<file path="config.mk">
export PLATFORM = asap7
export DESIGN_NAME = if_fetch_stage_flat
export DESIGN_NICKNAME = d
export VERILOG_FILES = /design/src/rtl/if_fetch_stage_if.sv /design/src/rtl/if_fetch_stage.sv /design/src/flat_wrapper.sv
export SDC_FILE = /design/constraint.sdc
export NUM_CORES = 1
export LEC_CHECK = 0
export BUFFER_PORTS_ARGS = -buffer_cell BUFx2_ASAP7_75t_R
export CORE_ASPECT_RATIO = 0.7
export CORE_UTILIZATION = 50
export CORNER = BC
export CTS_CLUSTER_DIAMETER = 15
export CTS_CLUSTER_SIZE = 25
export DETAILED_ROUTE_END_ITERATION = 12
export GPL_TIMING_DRIVEN = 0
export PLACE_DENSITY_LB_ADDON = 0.2
export SLEW_MARGIN = 20
export SYNTH_ARGS = -nofsm -noshare
export SYNTH_HDL_FRONTEND = slang
export SYNTH_SLANG_ARGS = --single-unit
</file>
<file path="constraint.sdc">
# times in ps, capacitances in fF
create_clock -name CLK -period 215 [get_ports CLK]
set_input_delay 21.5 -clock CLK [delete_from_list [all_inputs] [get_ports CLK]]
set_output_delay 21.5 -clock CLK [all_outputs]
set_load 5 [all_outputs]
</file>
<file path="src/rtl/if_fetch_stage_if.sv">
// Instruction-memory request channel between the fetch stage (master) and
// the instruction memory (slave).
//
// Handshake: the master holds IMEM_REQ=1 with a stable IMEM_ADDR. The slave
// answers by raising IMEM_READY for one cycle with IMEM_RDATA valid in that
// same cycle. A request is complete in the cycle with IMEM_REQ=1 and
// IMEM_READY=1. Until then the address must not change.
interface if_fetch_stage_if;
  logic        IMEM_REQ;
  logic [31:0] IMEM_ADDR;
  logic        IMEM_READY;
  logic [31:0] IMEM_RDATA;

  modport master (
    output IMEM_REQ,
    output IMEM_ADDR,
    input  IMEM_READY,
    input  IMEM_RDATA
  );

  modport slave (
    input  IMEM_REQ,
    input  IMEM_ADDR,
    output IMEM_READY,
    output IMEM_RDATA
  );
endinterface

</file>
<file path="src/rtl/if_fetch_stage.sv">
// Instruction fetch stage: owns the PC, talks to instruction memory over a
// req/ready channel and fills the IF/ID pipeline register. Hazard-unit
// stalls, memory wait states and branch/jump redirects are handled here.
// A redirect that lands while a memory request is still outstanding parks
// the FSM in DROP. The stale address stays on the bus until the memory
// answers, and that answer is thrown away.
module if_fetch_stage #(
  parameter logic [31:0] RESET_PC  = 32'h0000_0000,
  parameter logic [31:0] NOP_INSTR = 32'h0000_0000
) (
  input  logic                   CLK,
  input  logic                   RESET,
  input  logic                   PCWrite,
  input  logic                   IFIDWrite,
  input  logic                   IF_Flush,
  input  logic [31:0]            Redirect_PC,
  if_fetch_stage_if.master       imem,
  output logic [31:0]            IF_PC_4,
  output logic [31:0]            ID_PC_4,
  output logic [31:0]            ID_INSTR,
  output logic                   ID_VALID,
  output logic                   Fetch_Stall,
  output logic [1:0]             dbg_state_o
);

  typedef enum logic [1:0] {
    S_FETCH = 2'd0,
    S_WAIT  = 2'd1,
    S_DROP  = 2'd2
  } state_t;

  state_t      state_q, state_d;
  logic [31:0] pc_q, pc_d;
  logic [31:0] stale_q, stale_d;
  logic        req_q;
  logic [31:0] id_pc4_q, id_pc4_d;
  logic [31:0] id_instr_q, id_instr_d;
  logic        id_valid_q, id_valid_d;
  logic [31:0] pc_plus4;

  assign pc_plus4 = pc_q + 32'd4;

  // State and pipeline registers; reset abandons any outstanding request.
  always_ff @(posedge CLK or negedge RESET) begin
    if (!RESET) begin
      state_q    <= S_FETCH;
      pc_q       <= RESET_PC;
      stale_q    <= 32'h0;
      req_q      <= 1'b0;
      id_pc4_q   <= 32'h0;
      id_instr_q <= NOP_INSTR;
      id_valid_q <= 1'b0;
    end else begin
      state_q    <= state_d;
      pc_q       <= pc_d;
      stale_q    <= stale_d;
      req_q      <= 1'b1;
      id_pc4_q   <= id_pc4_d;
      id_instr_q <= id_instr_d;
      id_valid_q <= id_valid_d;
    end
  end

  // Next-state, PC and IF/ID update. Nothing moves until the first request
  // has gone out after reset.
  always_comb begin
    state_d    = state_q;
    pc_d       = pc_q;
    stale_d    = stale_q;
    id_pc4_d   = id_pc4_q;
    id_instr_d = id_instr_q;
    id_valid_d = id_valid_q;

    if (req_q) begin
      if (state_q == S_DROP) begin
        // The word returning for the stale address is never used.
        if (IF_Flush) begin
          pc_d       = Redirect_PC;
          id_pc4_d   = 32'h0;
          id_instr_d = NOP_INSTR;
          id_valid_d = 1'b0;
        end else if (IFIDWrite) begin
          id_pc4_d   = pc_plus4;
          id_instr_d = NOP_INSTR;
          id_valid_d = 1'b0;
        end
        // Once the stale request completes, the bus is free for the new PC.
        if (imem.IMEM_READY) begin
          state_d = S_FETCH;
        end
      end else begin
        if (IF_Flush) begin
          pc_d       = Redirect_PC;
          id_pc4_d   = 32'h0;
          id_instr_d = NOP_INSTR;
          id_valid_d = 1'b0;
          if (imem.IMEM_READY) begin
            state_d = S_FETCH;
          end else begin
            // The address must stay put until memory answers.
            state_d = S_DROP;
            stale_d = pc_q;
          end
        end else if (imem.IMEM_READY) begin
          state_d = S_FETCH;
          // On a hazard stall the word is discarded and PC re-requested.
          if (PCWrite && IFIDWrite) begin
            pc_d       = pc_plus4;
            id_pc4_d   = pc_plus4;
            id_instr_d = imem.IMEM_RDATA;
            id_valid_d = 1'b1;
          end
        end else begin
          state_d = S_WAIT;
          if (IFIDWrite) begin
            id_pc4_d   = pc_plus4;
            id_instr_d = NOP_INSTR;
            id_valid_d = 1'b0;
          end
        end
      end
    end
  end

  assign imem.IMEM_REQ  = req_q;
  assign imem.IMEM_ADDR = (state_q == S_DROP) ? stale_q : pc_q;
  assign Fetch_Stall    = req_q && ((state_q == S_DROP) || !imem.IMEM_READY);
  assign IF_PC_4        = pc_plus4;
  assign ID_PC_4        = id_pc4_q;
  assign ID_INSTR       = id_instr_q;
  assign ID_VALID       = id_valid_q;
  assign dbg_state_o    = state_q;

endmodule

</file>
<file path="src/flat_wrapper.sv">
// flat-port wrapper written by rule: the top's interface ports become plain ports
module if_fetch_stage_flat 
#(
  parameter logic [31:0] RESET_PC  = 32'h0000_0000,
  parameter logic [31:0] NOP_INSTR = 32'h0000_0000
)
  (CLK, RESET, PCWrite, IFIDWrite, IF_Flush, Redirect_PC, IF_PC_4, ID_PC_4, ID_INSTR, ID_VALID, Fetch_Stall, dbg_state_o, imem_IMEM_REQ, imem_IMEM_ADDR, imem_IMEM_READY, imem_IMEM_RDATA);
  if_fetch_stage_if imem_i ();
  input  logic CLK;
  input  logic RESET;
  input  logic PCWrite;
  input  logic IFIDWrite;
  input  logic IF_Flush;
  input  logic [31:0] Redirect_PC;
  output logic [31:0] IF_PC_4;
  output logic [31:0] ID_PC_4;
  output logic [31:0] ID_INSTR;
  output logic ID_VALID;
  output logic Fetch_Stall;
  output logic [1:0] dbg_state_o;
  output wire logic [$bits(imem_i.IMEM_REQ)-1:0] imem_IMEM_REQ;
  output wire logic [$bits(imem_i.IMEM_ADDR)-1:0] imem_IMEM_ADDR;
  input wire logic [$bits(imem_i.IMEM_READY)-1:0] imem_IMEM_READY;
  input wire logic [$bits(imem_i.IMEM_RDATA)-1:0] imem_IMEM_RDATA;
  assign imem_IMEM_REQ = imem_i.IMEM_REQ;
  assign imem_IMEM_ADDR = imem_i.IMEM_ADDR;
  assign imem_i.IMEM_READY = imem_IMEM_READY;
  assign imem_i.IMEM_RDATA = imem_IMEM_RDATA;
  if_fetch_stage #(.RESET_PC(RESET_PC), .NOP_INSTR(NOP_INSTR)) u_core (.CLK(CLK), .RESET(RESET), .PCWrite(PCWrite), .IFIDWrite(IFIDWrite), .IF_Flush(IF_Flush), .Redirect_PC(Redirect_PC), .imem(imem_i), .IF_PC_4(IF_PC_4), .ID_PC_4(ID_PC_4), .ID_INSTR(ID_INSTR), .ID_VALID(ID_VALID), .Fetch_Stall(Fetch_Stall), .dbg_state_o(dbg_state_o));
endmodule
</file>
== Yosys cells after proc, flatten, opt, wreduce, memory -nomap -nowiden ==
Cells that the tools add are included.
Operators by class
  add/subtract/negate cells: 1
  equality and inequality tests: 4
  multiplexer cells: 28
  bitwise logic cells: 2
  reductions and logical operators: 10
Operator list (number)
  32-bit two-way mux: 17
  32-bit by 3-bit adder with 32-bit output, second input constant: 1
  2-bit two-way mux: 4
  4-bit AND reduction: 2
  1-bit two-way mux: 7
  2-bit inequality test, second input constant: 2
  4-bit by 2-bit inequality test with 1-bit output, second input constant: 1
  2-bit AND reduction: 2
  2-bit nonzero test: 2
  2-bit == test, second input constant: 1
  1-bit logical AND: 2
  1-bit inverter: 2
  1-bit zero test: 1
  1-bit logical OR: 1
Word-level totals
  register bits: 132
  bits of input ports: 70
  output and inout bits: 133
  word-level logic and storage cells: 52

== Logic depth before layout (Yosys ltp) ==
Gate-level depths: netlist (run 1).
  depth after elaboration: 5
  depth in mapped cells: 9

== Worst setup path before layout (run 1) ==
Ideal clock, no wire load.
  kind: reg-to-reg
  start point: register u_core.pc_q[2]
  end point: register u_core.pc_q[22]
  setup time: 14.8 ps
  data arrival time: 241.3 ps
  path slack: -41.1 ps
  cell stages (with the launch flop): 9
  buffers on the path: 3
  cells stage by stage: DFFASRHQNx1 BUFx3 OR5x1 BUFx4f OR3x1 BUFx3 OA21x2 NOR2x1 OA211x2
Between the ends
  longest elaborated chain between the ends: 5
RTL lines
  from (decl): line if_fetch_stage.sv:33  | logic [31:0] pc_q, pc_d;
  from (signal assigned): line if_fetch_stage.sv:55  | pc_q <= pc_d;
  32-bit by 3-bit adder with 32-bit output: line if_fetch_stage.sv:41  | assign pc_plus4 = pc_q + 32'd4;
  via IF_PC_4[22]: line flat_wrapper.sv:15  | output logic [31:0] IF_PC_4;
  32-bit two-way mux: line if_fetch_stage.sv:107  | if (PCWrite && IFIDWrite) begin
  32-bit two-way mux: line if_fetch_stage.sv:104  | end else if (imem.IMEM_READY) begin
  32-bit two-way mux: line if_fetch_stage.sv:92  | if (IF_Flush) begin
  32-bit two-way mux: line if_fetch_stage.sv:75  | if (state_q == S_DROP) begin
The timed path passes the listed nets, and every way through them passes these cells. The select of a mux whose other input is x is not followed.
A chain may end at the register's enable or synchronous reset.

== Final worst setup path (run 1) ==
  start point: register u_core.pc_q[4]
  end point: output port IF_PC_4[24]
Between the ends
  longest elaborated chain between the ends: 1
RTL lines (line)
  32-bit by 3-bit adder with 32-bit output: if_fetch_stage.sv:41
  to (decl): flat_wrapper.sv:15
No other way between the ends.

==> impl_summary.txt, run 1 <==
----------------------------------------------------
[Worst setup path]
  Required time worst endpoint ... 194 ps
  R2R cell count ... 7
  CP endpoint kind ... output pin
  Max Fanout on Critical Path ... 7
  Crit path kind ... reg2out
  CP arrival ... 287 ps
  R2r endpoint ... u_core.ID_PC_4[31]$_DFFE_PN0P_
  Start point of the critical path ... u_core.pc_q[4]$_DFFE_PN0P_
  Worst setup slack for register-to-register paths ... -43 ps
  Startpoint types ... register
  Worst R2R Start ... u_core.pc_q[4]$_DFFE_PN0P_

[Detailed routing]
  Total length of routed wires ... 3450 um
  DRC ... 0
  M2 layer wirelength in the final routing ... 1080 um
  Routed wire per std cell ... 2.41 um
  WL M4 ... 623 um
  Post-detailed-route via-to-cell ratio ... 7.30
  Vias post-DR ... 10.5k
  Total length of routed M3 wires ... 1640 um
  Initial DRT Pass Iterations ... 4
  Count of nets left with antenna violations after detail routing ... 0
  DR iter-0 viols ... 305

[Power and ir drop]
  Pwr dens ... 23800 mW/mm^2
  Clock power share ... 25.7%
  Int Power ... 2.32 mW
  Net load switching power ... 1.53 mW
  Logic gate share of total power ... 45.8%
  Final Total Pwr ... 3.84 mW
  Leakage power ... 90.4 nW
  Worst IR drop on VDD ... 8.94 mV
  Proportion of total power due to net switching ... 39.7%
  Share of power burned in registers ... 28.5%

[Worst hold path]
  Hold path startpoint ... imem_IMEM_READY
  Hold Path Depth ... 4
  HP Class ... in2reg
  Hold path endpoint ... u_core.dbg_state_o[1]$_DFFE_PN0P_

[Die]
  Initial Utilization ... 51.7%
  Number of top-level pins ... 203
  Die X ... 19.5 um
  Floorplan core area ... 207 sq um
  Floorplan die height ... 14.2 um
  Num rows ... 44
  Area enclosed by the die boundary ... 277 sq um

[Yosys]
  Gate count of the mapped netlist ... 736
  Share of synthesized flip-flops with an asynchronous set or reset ... 100%
  Flip-flop and latch count after synthesis ... 132
  Synth area leaders ... DFFASRHQNx1_ASAP7_75t_R 47%, AOI21x1_ASAP7_75t_R 6.9%, AO32x1_ASAP7_75t_R 4.4%, BUFx2_ASAP7_75t_R 4.0%, INVx1_ASAP7_75t_R 3.9%
  Top-area cell type share of the netlist area ... 46.9%
  Proportion of synthesized chip area in sequential cells ... 46.9%
  Most frequently used flop master after synthesis ... DFFASRHQNx1_ASAP7_75t_R
  Most instantiated library cell after synthesis ... DFFASRHQNx1_ASAP7_75t_R
  Count of cell types in the netlist ... 38
  Cell type with the largest total area after synthesis ... DFFASRHQNx1_ASAP7_75t_R
  Synth top cells by count ... 132 x DFFASRHQNx1_ASAP7_75t_R, 95 x INVx1_ASAP7_75t_R, 63 x AOI21x1_ASAP7_75t_R
  Syn Std Cell Area ... 107 sq um
  Yosys warning count ... 1
  Synth Area per Inst ... 0.145 sq um

[Place]
  Routability cong. ... 0.612
  Port Buffers ... 201
  Dpl hpwl ... 2240 um

[Outcome]
  Violated checks ... negative setup slack
  Result of the run ... finished, violations left

[Global routing]
  Vias in the first global route ... 9409
  Total congestion overflow ... 0
  Maximum number of pins on one net before global-route repair ... 58
  Global-route wire length before repair ... 5220 um
  Overall routing resource usage ... 15.3%

[STA]
  Slew at the pin with the worst max-slew slack ... 134 ps
  Final cycle utilization of the critical path ... 143%
  Max Clock Freq ... 3240 MHz
  Number of pins with negative max-slew slack in the final report ... 0
  Final hold violations ... 0
  Final setup margin ... -93.2 ps
  Max transition margin ... 58.3%
  Min cycle time layout ... 308 ps
  Final-report setup violation count ... 109
  RSZ-0062 raised after global routing ... yes
  Final setup skew ... 5.94 ps

[CTS]
  Clock root buffer master ... BUFx4_ASAP7_75t_R
  TritonCTS Sinks ... 132
  Clk pin slew, worst setup/hold paths ... 14 ps
  Later-pin clock latency in the skew report ... 65 ps
  Clock tree from TritonCTS ... done
  Max H-tree Level ... 4
  Maximum clock path buffer count ... 2
  CTS buffer count ... 17

[Final layout]
  Fin nets ... 1403
  Fraction of final layout cells with drive strength greater than 1 ... 51.4%
  Antenna Diode Count ... 0
  Area Overhead vs Synth ... 51.4%
  Final Util ... 78.2%

[Run]
  Max_cap viols ... 0

----------------------------------------------------
==> power by group through the flow <==
stage               Combinational, mW  Sequential, mW  Clock (mW)
global placement                 1.37            1.11           0
CTS                              1.64            1.09       0.981
global route                     1.81            1.10        1.02
finish                           1.76            1.09       0.988
detailed placement               1.38            1.11           0
floorplan                        1.04            1.09           0
==> cell type report <==
cell class | count | area (sq um)
inverters | 95 | 4.32
tie cells | 133 | 5.82
plain buffers | 69 | 6.75
well taps | 88 | 2.57
fillers | 943 | 45.0
clock inverters | 14 | 2.26
clock buffers | 18 | 3.60
multi-input cells | 436 | 47.9
flip-flops and latches | 132 | 50.0
repair buffers | 449 | 38.3
==> flip-flops by register name, summed over array words and instances, names as in the netlist <==
name                  flops
u_core.ID_INSTR          32
u_core.stale_q           32
u_core.imem.IMEM_REQ      1
u_core.pc_q              32
u_core.ID_PC_4           32
u_core.dbg_state_o        2
u_core.ID_VALID           1
==> stage by stage <==
| step | setup WS, ps | hold slack (ps) | area [sq um] | setup TNS [ps] | instances |
|---|---|---|---|---|---|
| after floorplan | -32.8 | 4.60 | 113 | -924 | 868 |
| after global placement | -37.8 | 36.4 | 131 | -1225 | 1157 |
| after detailed placement | -38.6 | 35.0 | 131 | -1230 | 1159 |
| after CTS | -92.2 | 0.147 | 158 | -3455 | 1403 |
| after global routing | -96.4 | 1.71 | 162 | -4006 | 1434 |
| final | -93.2 | 2.45 | 162 | -3639 | 1434 |
==> worst max-delay path by stage <==
stage / end / slack (ps) / depth (start not counted)
2_1_floorplan: u_core.ID_PC_4[31]$_DFFE_PN0P_ / -33 / 6
3_3_place_gp: IF_PC_4[29] / -38 / 7
3_5_place_dp: IF_PC_4[29] / -39 / 7
4_1_cts: IF_PC_4[24] / -92 / 6
5_1_grt: IF_PC_4[30] / -96 / 8
6_report: IF_PC_4[24] / -93 / 6
==> critical path: stages, from the launching register on <==
cell	delay [ps]
DFFASRHQNx1_ASAP7_75t_R	43
BUFx6f_ASAP7_75t_R	16
OR5x1_ASAP7_75t_R	42
OR4x2_ASAP7_75t_R	45
OR3x2_ASAP7_75t_R	30
XOR2x2_ASAP7_75t_R	28
BUFx6f_ASAP7_75t_R	15
==> layer usage <==
metal	share of wire, %	up-vias	GRT usage, %
M3	48	1130	30.2
M5	3.2	0	3.68
M2	31	5577	34.9
M4	18	151	5.90
M6	0	0	0
M1	-	3610	-
M7	0	-	0
==> kinds of logic (layout without fill, tap and decap cells) <==
| family | after synthesis | in the layout | share of synthesized area [%] |
|---|---|---|---|
| buf+inv | 167 | 645 | 9.33 |
| simple gates | 201 | 201 | 17.4 |
| flops | 132 | 132 | 46.9 |
| other cells | 1 | 133 | 0.0410 |
| compound gates | 218 | 218 | 23.8 |
| xor+xnor | 17 | 17 | 2.55 |
==> cell usage in the layout (no fill, tap or decap), types with 4 or more instances in the layout <==
cell type	instances
NOR2x1_ASAP7_75t_R	10
BUFx2_ASAP7_75t_R	343
TIEHIx1_ASAP7_75t_R	133
BUFx10_ASAP7_75t_R	16
INVx5_ASAP7_75t_R	6
OAI21x1_ASAP7_75t_R	8
OR2x2_ASAP7_75t_R	5
AND2x2_ASAP7_75t_R	23
NAND2x1_ASAP7_75t_R	34
DFFASRHQNx1_ASAP7_75t_R	132
OA211x2_ASAP7_75t_R	20
NOR2x2_ASAP7_75t_R	14
OR3x1_ASAP7_75t_R	41
INVx2_ASAP7_75t_R	6
XOR2x2_ASAP7_75t_R	4
INVx4_ASAP7_75t_R	4
AO22x1_ASAP7_75t_R	17
BUFx3_ASAP7_75t_R	101
XNOR2x2_ASAP7_75t_R	13
AND3x1_ASAP7_75t_R	36
BUFx6f_ASAP7_75t_R	66
AO22x2_ASAP7_75t_R	8
OA21x2_ASAP7_75t_R	28
OR4x1_ASAP7_75t_R	11
AO21x1_ASAP7_75t_R	19
AO32x1_ASAP7_75t_R	40
OR5x1_ASAP7_75t_R	5
AOI21x1_ASAP7_75t_R	63
INVx1_ASAP7_75t_R	87
AOI22x1_ASAP7_75t_R	8
==> what timing repair did <==
item	in CTS	in global routing
setup buffers	46	41
endpoints found under the hold margin	105	1
cloned	7	0
pin swaps	45	41
hold buffers	160	1
resized for setup	170	39
setup endpoints to repair	139	150
Power figures use the tool's default switching activity.
==> run 2, diff against run 1 <==
--- a/config.mk
+++ b/config.mk
@@ -10,10 +10,11 @@
 export CORE_UTILIZATION = 50
 export CORNER = BC
 export CTS_CLUSTER_DIAMETER = 15
-export CTS_CLUSTER_SIZE = 25
+export CTS_CLUSTER_SIZE = 8
 export DETAILED_ROUTE_END_ITERATION = 12
 export GPL_TIMING_DRIVEN = 0
 export PLACE_DENSITY_LB_ADDON = 0.2
+export RECOVER_POWER = 50
 export SLEW_MARGIN = 20
 export SYNTH_ARGS = -nofsm -noshare
 export SYNTH_HDL_FRONTEND = slang
==> run 2 against run 1 <==
The run still ends with negative setup slack unresolved; clock skew is 0.37 ps higher; count of clock-buffer cells in the layout unchanged; via count rose by 0.11%; critical endpoint unchanged; largest cell class unchanged.
==> impl_summary.txt, run 2 (synthesis gave the netlist of run 1 again) <==
----------------------------------------------------
[Global routing]
  Global-route wire length before repair ... 5220 um (unchanged)
  Maximum number of pins on one net before global-route repair ... 58 (unchanged)
  Total congestion overflow ... 0 (unchanged)
  Overall routing resource usage ... 15.3% (unchanged)
  Vias in the first global route ... 9409 (unchanged)

[Worst setup path]
  Startpoint types ... register (unchanged)
  Required time worst endpoint ... 194 ps (about the same)
  Crit path kind ... reg2out (unchanged)
  Slowest-stage cell, CP ... OR4x2_ASAP7_75t_R (unchanged)
  CP endpoint kind ... output pin (unchanged)
  Most repeated library cell on the critical path ... BUFx6f_ASAP7_75t_R (unchanged)
  Worst R2R Start ... u_core.pc_q[4]$_DFFE_PN0P_ (unchanged)
  CP arrival ... 286 ps (was 287 ps)
  Worst setup slack for register-to-register paths ... -43 ps (about the same)
  R2r endpoint ... u_core.ID_PC_4[31]$_DFFE_PN0P_ (unchanged)
  R2R cell count ... 7 (unchanged)
  Critical-path cell list ... BUFx6f, OR5x1, OR4x2, OR3x2, XOR2x2, BUFx6f (unchanged)
  Max Fanout on Critical Path ... 7 (unchanged)
  Largest stage delay on the critical path ... 45 ps (about the same)

[STA]
  Max Clock Freq ... 3250 MHz (was 3240 MHz)
  Slew at the pin with the worst max-slew slack ... 213 ps (was 134 ps)
  Max transition margin ... 33.6% (was 58.3%)
  Number of pins with negative max-slew slack in the final report ... 0 (unchanged)
  Final cycle utilization of the critical path ... 143% (about the same)
  Final setup margin ... -93.0 ps (was -93.2 ps)
  Total negative slack for setup checks ... -3641 ps (was -3639 ps)
  RSZ-0062 raised after global routing ... yes (unchanged)
  Final hold violations ... 0 (unchanged)
  Final-report setup violation count ... 109 (unchanged)
  Min cycle time layout ... 308 ps (about the same)
  Final setup skew ... 6.31 ps (was 5.94 ps)

[Die]
  Area enclosed by the die boundary ... 277 sq um (unchanged)
  Num rows ... 44 (unchanged)
  Number of top-level pins ... 203 (unchanged)
  Initial Utilization ... 51.7% (unchanged)
  Floorplan core area ... 207 sq um (unchanged)
  Floorplan die height ... 14.2 um (unchanged)
  Die X ... 19.5 um (unchanged)

[Detailed routing]
  Post-detailed-route via-to-cell ratio ... 7.31 (was 7.30)
  WL M4 ... 626 um (was 623 um)
  Total length of routed M3 wires ... 1630 um (was 1640 um)
  Total length of routed wires ... 3460 um (was 3450 um)
  Vias post-DR ... 10.5k (about the same)
  DR iter-0 viols ... 271 (was 305)
  Count of nets left with antenna violations after detail routing ... 0 (unchanged)
  M2 layer wirelength in the final routing ... 1080 um (about the same)
  Initial DRT Pass Iterations ... 6 (was 4)
  DRC ... 0 (unchanged)
  Routed wire per std cell ... 2.41 um (about the same)

[Worst hold path]
  Hold Path Depth ... 4 (unchanged)
  Hold path endpoint ... u_core.dbg_state_o[1]$_DFFE_PN0P_ (unchanged)
  Hold path startpoint ... imem_IMEM_READY (unchanged)
  HP Class ... in2reg (unchanged)

[CTS]
  Max H-tree Level ... 4 (unchanged)
  CTS buffer count ... 17 (unchanged)
  Clock root buffer master ... BUFx4_ASAP7_75t_R (unchanged)
  Maximum clock path buffer count ... 2 (unchanged)
  TritonCTS Sinks ... 132 (unchanged)
  Clk pin slew, worst setup/hold paths ... 14 ps (about the same)
  Clock tree from TritonCTS ... done (unchanged)
  Later-pin clock latency in the skew report ... 66 ps (was 65 ps)

[Place]
  Port Buffers ... 201 (unchanged)
  Dpl hpwl ... 2240 um (unchanged)
  Routability cong. ... 0.612 (unchanged)

[Outcome]
  Violated checks ... negative setup slack (unchanged)
  Result of the run ... finished, violations left (unchanged)

[Run]
  Max_cap viols ... 0 (unchanged)

[Final layout]
  Antenna Diode Count ... 0 (unchanged)
  Most frequent cells in the layout ... 345 x BUFx2_ASAP7_75t_R, 133 x TIEHIx1_ASAP7_75t_R, 132 x DFFASRHQNx1_ASAP7_75t_R (was 343 x BUFx2_ASAP7_75t_R, 133 x TIEHIx1_ASAP7_75t_R, 132 x DFFASRHQNx1_ASAP7_75t_R)
  Fin nets ... 1403 (unchanged)
  Fraction of final layout cells with drive strength greater than 1 ... 51.4% (unchanged)
  Most common cell after layout, fill and taps aside ... BUFx2_ASAP7_75t_R (unchanged)
  Area Overhead vs Synth ... 50.9% (was 51.4%)

[Power and ir drop]
  Worst IR drop on VDD ... 8.95 mV (was 8.94 mV)
  Pwr dens ... 23800 mW/mm^2 (about the same)
  Leakage power ... 89.8 nW (was 90.4 nW)
  Final Total Pwr ... 3.84 mW (about the same)

----------------------------------------------------
run 2: cell count changes in the layout (fill, tap and decap cells not counted):
cell | before | now
BUFx16f_ASAP7_75t_R | 2 | 0
BUFx2_ASAP7_75t_R | 343 | 345
run 2: metrics by stage:
step                hold WS, ps  util [%]  instances  worst slack, ps  instance area (sq um)
floorplan                  4.60         -        868            -32.8                    113
global placement           36.4      63.2       1157            -37.8                    131
detailed placement         35.0      63.5       1159            -38.6                    131
CTS                       0.147      76.5       1403            -92.2                    158
global route               1.71      78.0       1434            -96.4                    161
finish                     2.25      78.0       1434            -93.0                    161
run 2: worst max-delay path, delay by kind of cell, from the launching register on:
family        cells  cell delay, ps
simple gates      3             117
xor+xnor          1              28
buf+inv           2              31
flops             1              43
run 2: how the worst max path moves through the flow:
stage	startpoint	end	slack [ps]	cells after the start
4_1_cts	u_core.pc_q[2]$_DFFE_PN0P_	IF_PC_4[24]	-92	6
2_1_floorplan	u_core.pc_q[2]$_DFFE_PN0P_	u_core.ID_PC_4[31]$_DFFE_PN0P_	-33	6
3_5_place_dp	u_core.pc_q[2]$_DFFE_PN0P_	IF_PC_4[29]	-39	7
6_report	u_core.pc_q[4]$_DFFE_PN0P_	IF_PC_4[24]	-93	6
3_3_place_gp	u_core.pc_q[2]$_DFFE_PN0P_	IF_PC_4[29]	-38	7
5_1_grt	u_core.pc_q[11]$_DFFE_PN0P_	IF_PC_4[30]	-96	8
run 2: routing by layer:
layer / vias up / share of wire [%] / GRT usage, %
M7: - / 0 / 0
M6: 0 / 0 / 0
M5: 2 / 3.2 / 3.68
M4: 147 / 18 / 5.90
M3: 1147 / 47 / 30.2
M2: 5574 / 31 / 34.9
M1: 3610 / - / -
run 2: what timing repair did:
item,in CTS,in global routing
endpoints found under the setup margin,139,150
hold buffers,160,1
cloned,7,0
setup buffers,46,41
pin swaps,45,41
hold endpoints to repair,105,1
resized for setup,170,39
run 2: area by class of cell:
class | count | area [sq um]
plain buffers | 69 | 6.75
clock buffers | 18 | 3.60
clock inverters | 14 | 2.26
fillers | 949 | 45.5
inverters | 95 | 4.32
multi-input cells | 436 | 47.9
flip-flops and latches | 132 | 50.0
well taps | 88 | 2.57
tie cells | 133 | 5.82
repair buffers | 449 | 37.8
run 2: power by group:
group / internal (mW) / switching, mW
clock network: 0.521 / 0.467
logic: 0.827 / 0.929
registers: 0.966 / 0.130
==> run 3, diff against run 2 <==
--- a/config.mk
+++ b/config.mk
@@ -13,7 +13,7 @@
 export CTS_CLUSTER_SIZE = 8
 export DETAILED_ROUTE_END_ITERATION = 12
 export GPL_TIMING_DRIVEN = 0
-export PLACE_DENSITY_LB_ADDON = 0.2
+export PLACE_DENSITY = 0.81
 export RECOVER_POWER = 50
 export SLEW_MARGIN = 20
 export SYNTH_ARGS = -nofsm -noshare
==> run 3 against run 2 <==
The run still ends with negative setup slack unresolved; worst hold slack got worse by 1.3 ps; utilization fell by 0.37 points; power down 1.6%; design area fell by 0.47%; setup slack better by 6.3 ps; non-clock buffer count shrank 9.
==> impl_summary.txt, run 3 (synthesis gave the netlist of run 1 again) <==
----------------------------------------------------
[Worst setup path]
  CP endpoint kind ... output pin (unchanged)
  CP arrival ... 280 ps (was 286 ps)
  Required time worst endpoint ... 194 ps (about the same)
  Slowest-stage cell, CP ... DFFASRHQNx1_ASAP7_75t_R (was OR4x2_ASAP7_75t_R)
  R2r endpoint ... u_core.pc_q[25]$_DFFE_PN0P_ (was u_core.ID_PC_4[31]$_DFFE_PN0P_)
  Critical-path cell list ... BUFx6f, OR4x1, BUFx6f, OR4x2, OR3x2, XOR2x2, BUFx6f (was BUFx6f, OR5x1, OR4x2, OR3x2, XOR2x2, BUFx6f)
  R2R cell count ... 11 (was 7)
  Largest stage delay on the critical path ... 43 ps (was 45 ps)
  Delay-heaviest family, CP ... simple AND/OR/NAND/NOR gates (unchanged)
  Worst setup slack for register-to-register paths ... -39 ps (was -43 ps)
  Max Fanout on Critical Path ... 7 (unchanged)
  Crit path kind ... reg2out (unchanged)
  Most repeated library cell on the critical path ... BUFx6f_ASAP7_75t_R (unchanged)
  Sum of buffers and inverters on the critical path ... 3 (was 2)
  Worst R2R Start ... u_core.pc_q[9]$_DFFE_PN0P_ (was u_core.pc_q[4]$_DFFE_PN0P_)
  Startpoint types ... register (unchanged)

[STA]
  Number of pins with negative max-slew slack in the final report ... 0 (unchanged)
  Final setup margin ... -86.7 ps (was -93.0 ps)
  Final-report setup violation count ... 98 (was 109)
  RSZ-0062 raised after global routing ... yes (unchanged)
  Slew at the pin with the worst max-slew slack ... 252 ps (was 213 ps)
  Max Clock Freq ... 3310 MHz (was 3250 MHz)
  Min cycle time layout ... 302 ps (was 308 ps)
  Final setup skew ... 5.02 ps (was 6.31 ps)
  Max transition margin ... 21.4% (was 33.6%)
  Final hold violations ... 0 (unchanged)
  Final cycle utilization of the critical path ... 140% (was 143%)

[CTS]
  Max H-tree Level ... 4 (unchanged)
  Maximum clock path buffer count ... 2 (unchanged)
  Clock tree from TritonCTS ... done (unchanged)
  Clk pin slew, worst setup/hold paths ... 12 ps (was 14 ps)
  TritonCTS Sinks ... 132 (unchanged)
  Clock root buffer master ... BUFx4_ASAP7_75t_R (unchanged)
  Later-pin clock latency in the skew report ... 64 ps (was 66 ps)
  CTS buffer count ... 17 (unchanged)

[Detailed routing]
  Routed wire per std cell ... 2.47 um (was 2.41 um)
  Total length of routed wires ... 3520 um (was 3460 um)
  Post-detailed-route via-to-cell ratio ... 7.35 (was 7.31)
  DRC ... 0 (unchanged)
  Initial DRT Pass Iterations ... 5 (was 6)
  Vias post-DR ... 10.5k (about the same)
  Count of nets left with antenna violations after detail routing ... 0 (unchanged)
  DR iter-0 viols ... 227 (was 271)

[Power and ir drop]
  Net load switching power ... 1.52 mW (was 1.53 mW)
  Leakage power ... 88.8 nW (was 89.8 nW)
  Worst IR drop on VDD ... 7.62 mV (was 8.95 mV)
  Pwr dens ... 23600 mW/mm^2 (was 23800 mW/mm^2)
  Int Power ... 2.26 mW (was 2.31 mW)
  Logic gate share of total power ... 45.8% (was 45.7%)
  Clock power share ... 25.2% (was 25.7%)
  Proportion of total power due to net switching ... 40.1% (was 39.8%)
  Share of power burned in registers ... 29.0% (was 28.5%)

[Die]
  Floorplan die height ... 14.2 um (unchanged)
  Area enclosed by the die boundary ... 277 sq um (unchanged)
  Die X ... 19.5 um (unchanged)
  Initial Utilization ... 51.7% (unchanged)
  Floorplan core area ... 207 sq um (unchanged)
  Number of top-level pins ... 203 (unchanged)
  Num rows ... 44 (unchanged)

[Final layout]
  Fraction of final layout cells with drive strength greater than 1 ... 51.0% (was 51.4%)
  Non-filler cells in the finished layout ... 1425 (was 1434)
  Antenna Diode Count ... 0 (unchanged)
  Footprint of the flip-flops and latches ... 50.0 sq um (unchanged)
  Area Overhead vs Synth ... 50.2% (was 50.9%)
  Most common cell after layout, fill and taps aside ... BUFx2_ASAP7_75t_R (unchanged)
  Most frequent cells in the layout ... 335 x BUFx2_ASAP7_75t_R, 133 x TIEHIx1_ASAP7_75t_R, 132 x DFFASRHQNx1_ASAP7_75t_R (was 345 x BUFx2_ASAP7_75t_R, 133 x TIEHIx1_ASAP7_75t_R, 132 x DFFASRHQNx1_ASAP7_75t_R)
  Area of the multi-input gates ... 48.2 sq um (was 47.9 sq um)
  Filler cell count in the final layout ... 828 (was 949)
  Fin nets ... 1394 (was 1403)

[Global routing]
  Vias in the first global route ... 9525 (was 9409)
  Global-route wire length before repair ... 5170 um (was 5220 um)
  Maximum number of pins on one net before global-route repair ... 65 (was 58)
  Overall routing resource usage ... 15.2% (was 15.3%)
  Total congestion overflow ... 0 (unchanged)

[Place]
  Placement-stage worst setup slack ... -35.6 ps (was -38.6 ps)
  Dpl hpwl ... 2190 um (was 2240 um)
  Port Buffers ... 201 (unchanged)
  Routability cong. ... 0.602 (was 0.612)
  Cell total after placement ... 1159 (unchanged)

[Worst hold path]
  Hold path startpoint ... Redirect_PC[28] (was imem_IMEM_READY)
  Hold Path Depth ... 5 (was 4)
  HP Class ... in2reg (unchanged)
  Hold path endpoint ... u_core.pc_q[28]$_DFFE_PN0P_ (was u_core.dbg_state_o[1]$_DFFE_PN0P_)

[Run]
  Max_cap viols ... 0 (unchanged)

[Outcome]
  Violated checks ... negative setup slack (unchanged)
  Result of the run ... finished, violations left (unchanged)

----------------------------------------------------
-- run 3: worst register-to-register path: cells and delay by family, from the launching register on --
family,cells,stage delay [ps]
buffers and inverters,6,88
and+or+nand+nor,3,76
DFF,1,43
AOI/OAI and AO/OA,2,33
-- run 3: worst max-delay path by stage --
stage                                     start                              to  slack (ps)  cells past startpoint
finish               u_core.pc_q[9]$_DFFE_PN0P_                     IF_PC_4[24]         -87                      7
global route         u_core.pc_q[9]$_DFFE_PN0P_                     IF_PC_4[24]         -92                      7
CTS                  u_core.pc_q[2]$_DFFE_PN0P_                     IF_PC_4[31]         -89                      6
detailed placement  u_core.pc_q[12]$_DFFE_PN0P_                     IF_PC_4[24]         -36                      6
global placement    u_core.pc_q[12]$_DFFE_PN0P_                     IF_PC_4[24]         -35                      6
floorplan            u_core.pc_q[2]$_DFFE_PN0P_  u_core.ID_PC_4[31]$_DFFE_PN0P_         -33                      6
-- run 3: through the flow --
step	TNS [ps]	power, mW	hold WS [ps]	cell area (sq um)	utilization [%]
2_1_floorplan	-924	2.13	4.60	113	-
3_3_place_gp	-1088	2.48	36.4	131	63.2
3_5_place_dp	-1160	2.49	30.8	131	63.5
4_1_cts	-2969	3.69	0.221	157	76.2
5_1_grt	-3444	3.86	0.574	160	77.6
6_report	-2948	3.78	0.957	160	77.6
-- run 3: timing repair --
item,CTS,global route
setup buffers,47,34
resized for setup,189,32
hold buffers,155,4
hold endpoints to repair,199,4
cloned,6,0
endpoints found under the setup margin,134,151
pin swaps,46,26
-- run 3: layer usage --
| layer | global-route usage [%] | vias to the layer above | routed length (um) |
|---|---|---|---|
| M7 | 0 | - | 0 |
| M5 | 3.64 | 2 | 133 |
| M6 | 0 | 0 | 3 |
| M1 | - | 3592 | - |
| M2 | 33.3 | 5520 | 1040 |
| M3 | 30.6 | 1202 | 1700 |
| M4 | 6.75 | 157 | 634 |
-- run 3: layout make-up --
cell class / count / share of cell area (%)
Tap cell: 88 / 1.60
Multi-Input combinational cell: 436 / 30.1
Clock inverter: 15 / 1.44
Tie cell: 133 / 3.63
Inverter: 95 / 2.69
Sequential cell: 132 / 31.2
Clock buffer: 17 / 2.10
Timing Repair Buffer: 442 / 23.1
Buffer: 67 / 4.13
-- run 3: power by group through the flow --
stage	logic, mW	clock network, mW	registers (mW)
global route	1.78	0.980	1.10
floorplan	1.04	0	1.09
finish	1.73	0.952	1.10
global placement	1.37	0	1.11
CTS	1.66	0.944	1.09
detailed placement	1.38	0	1.11
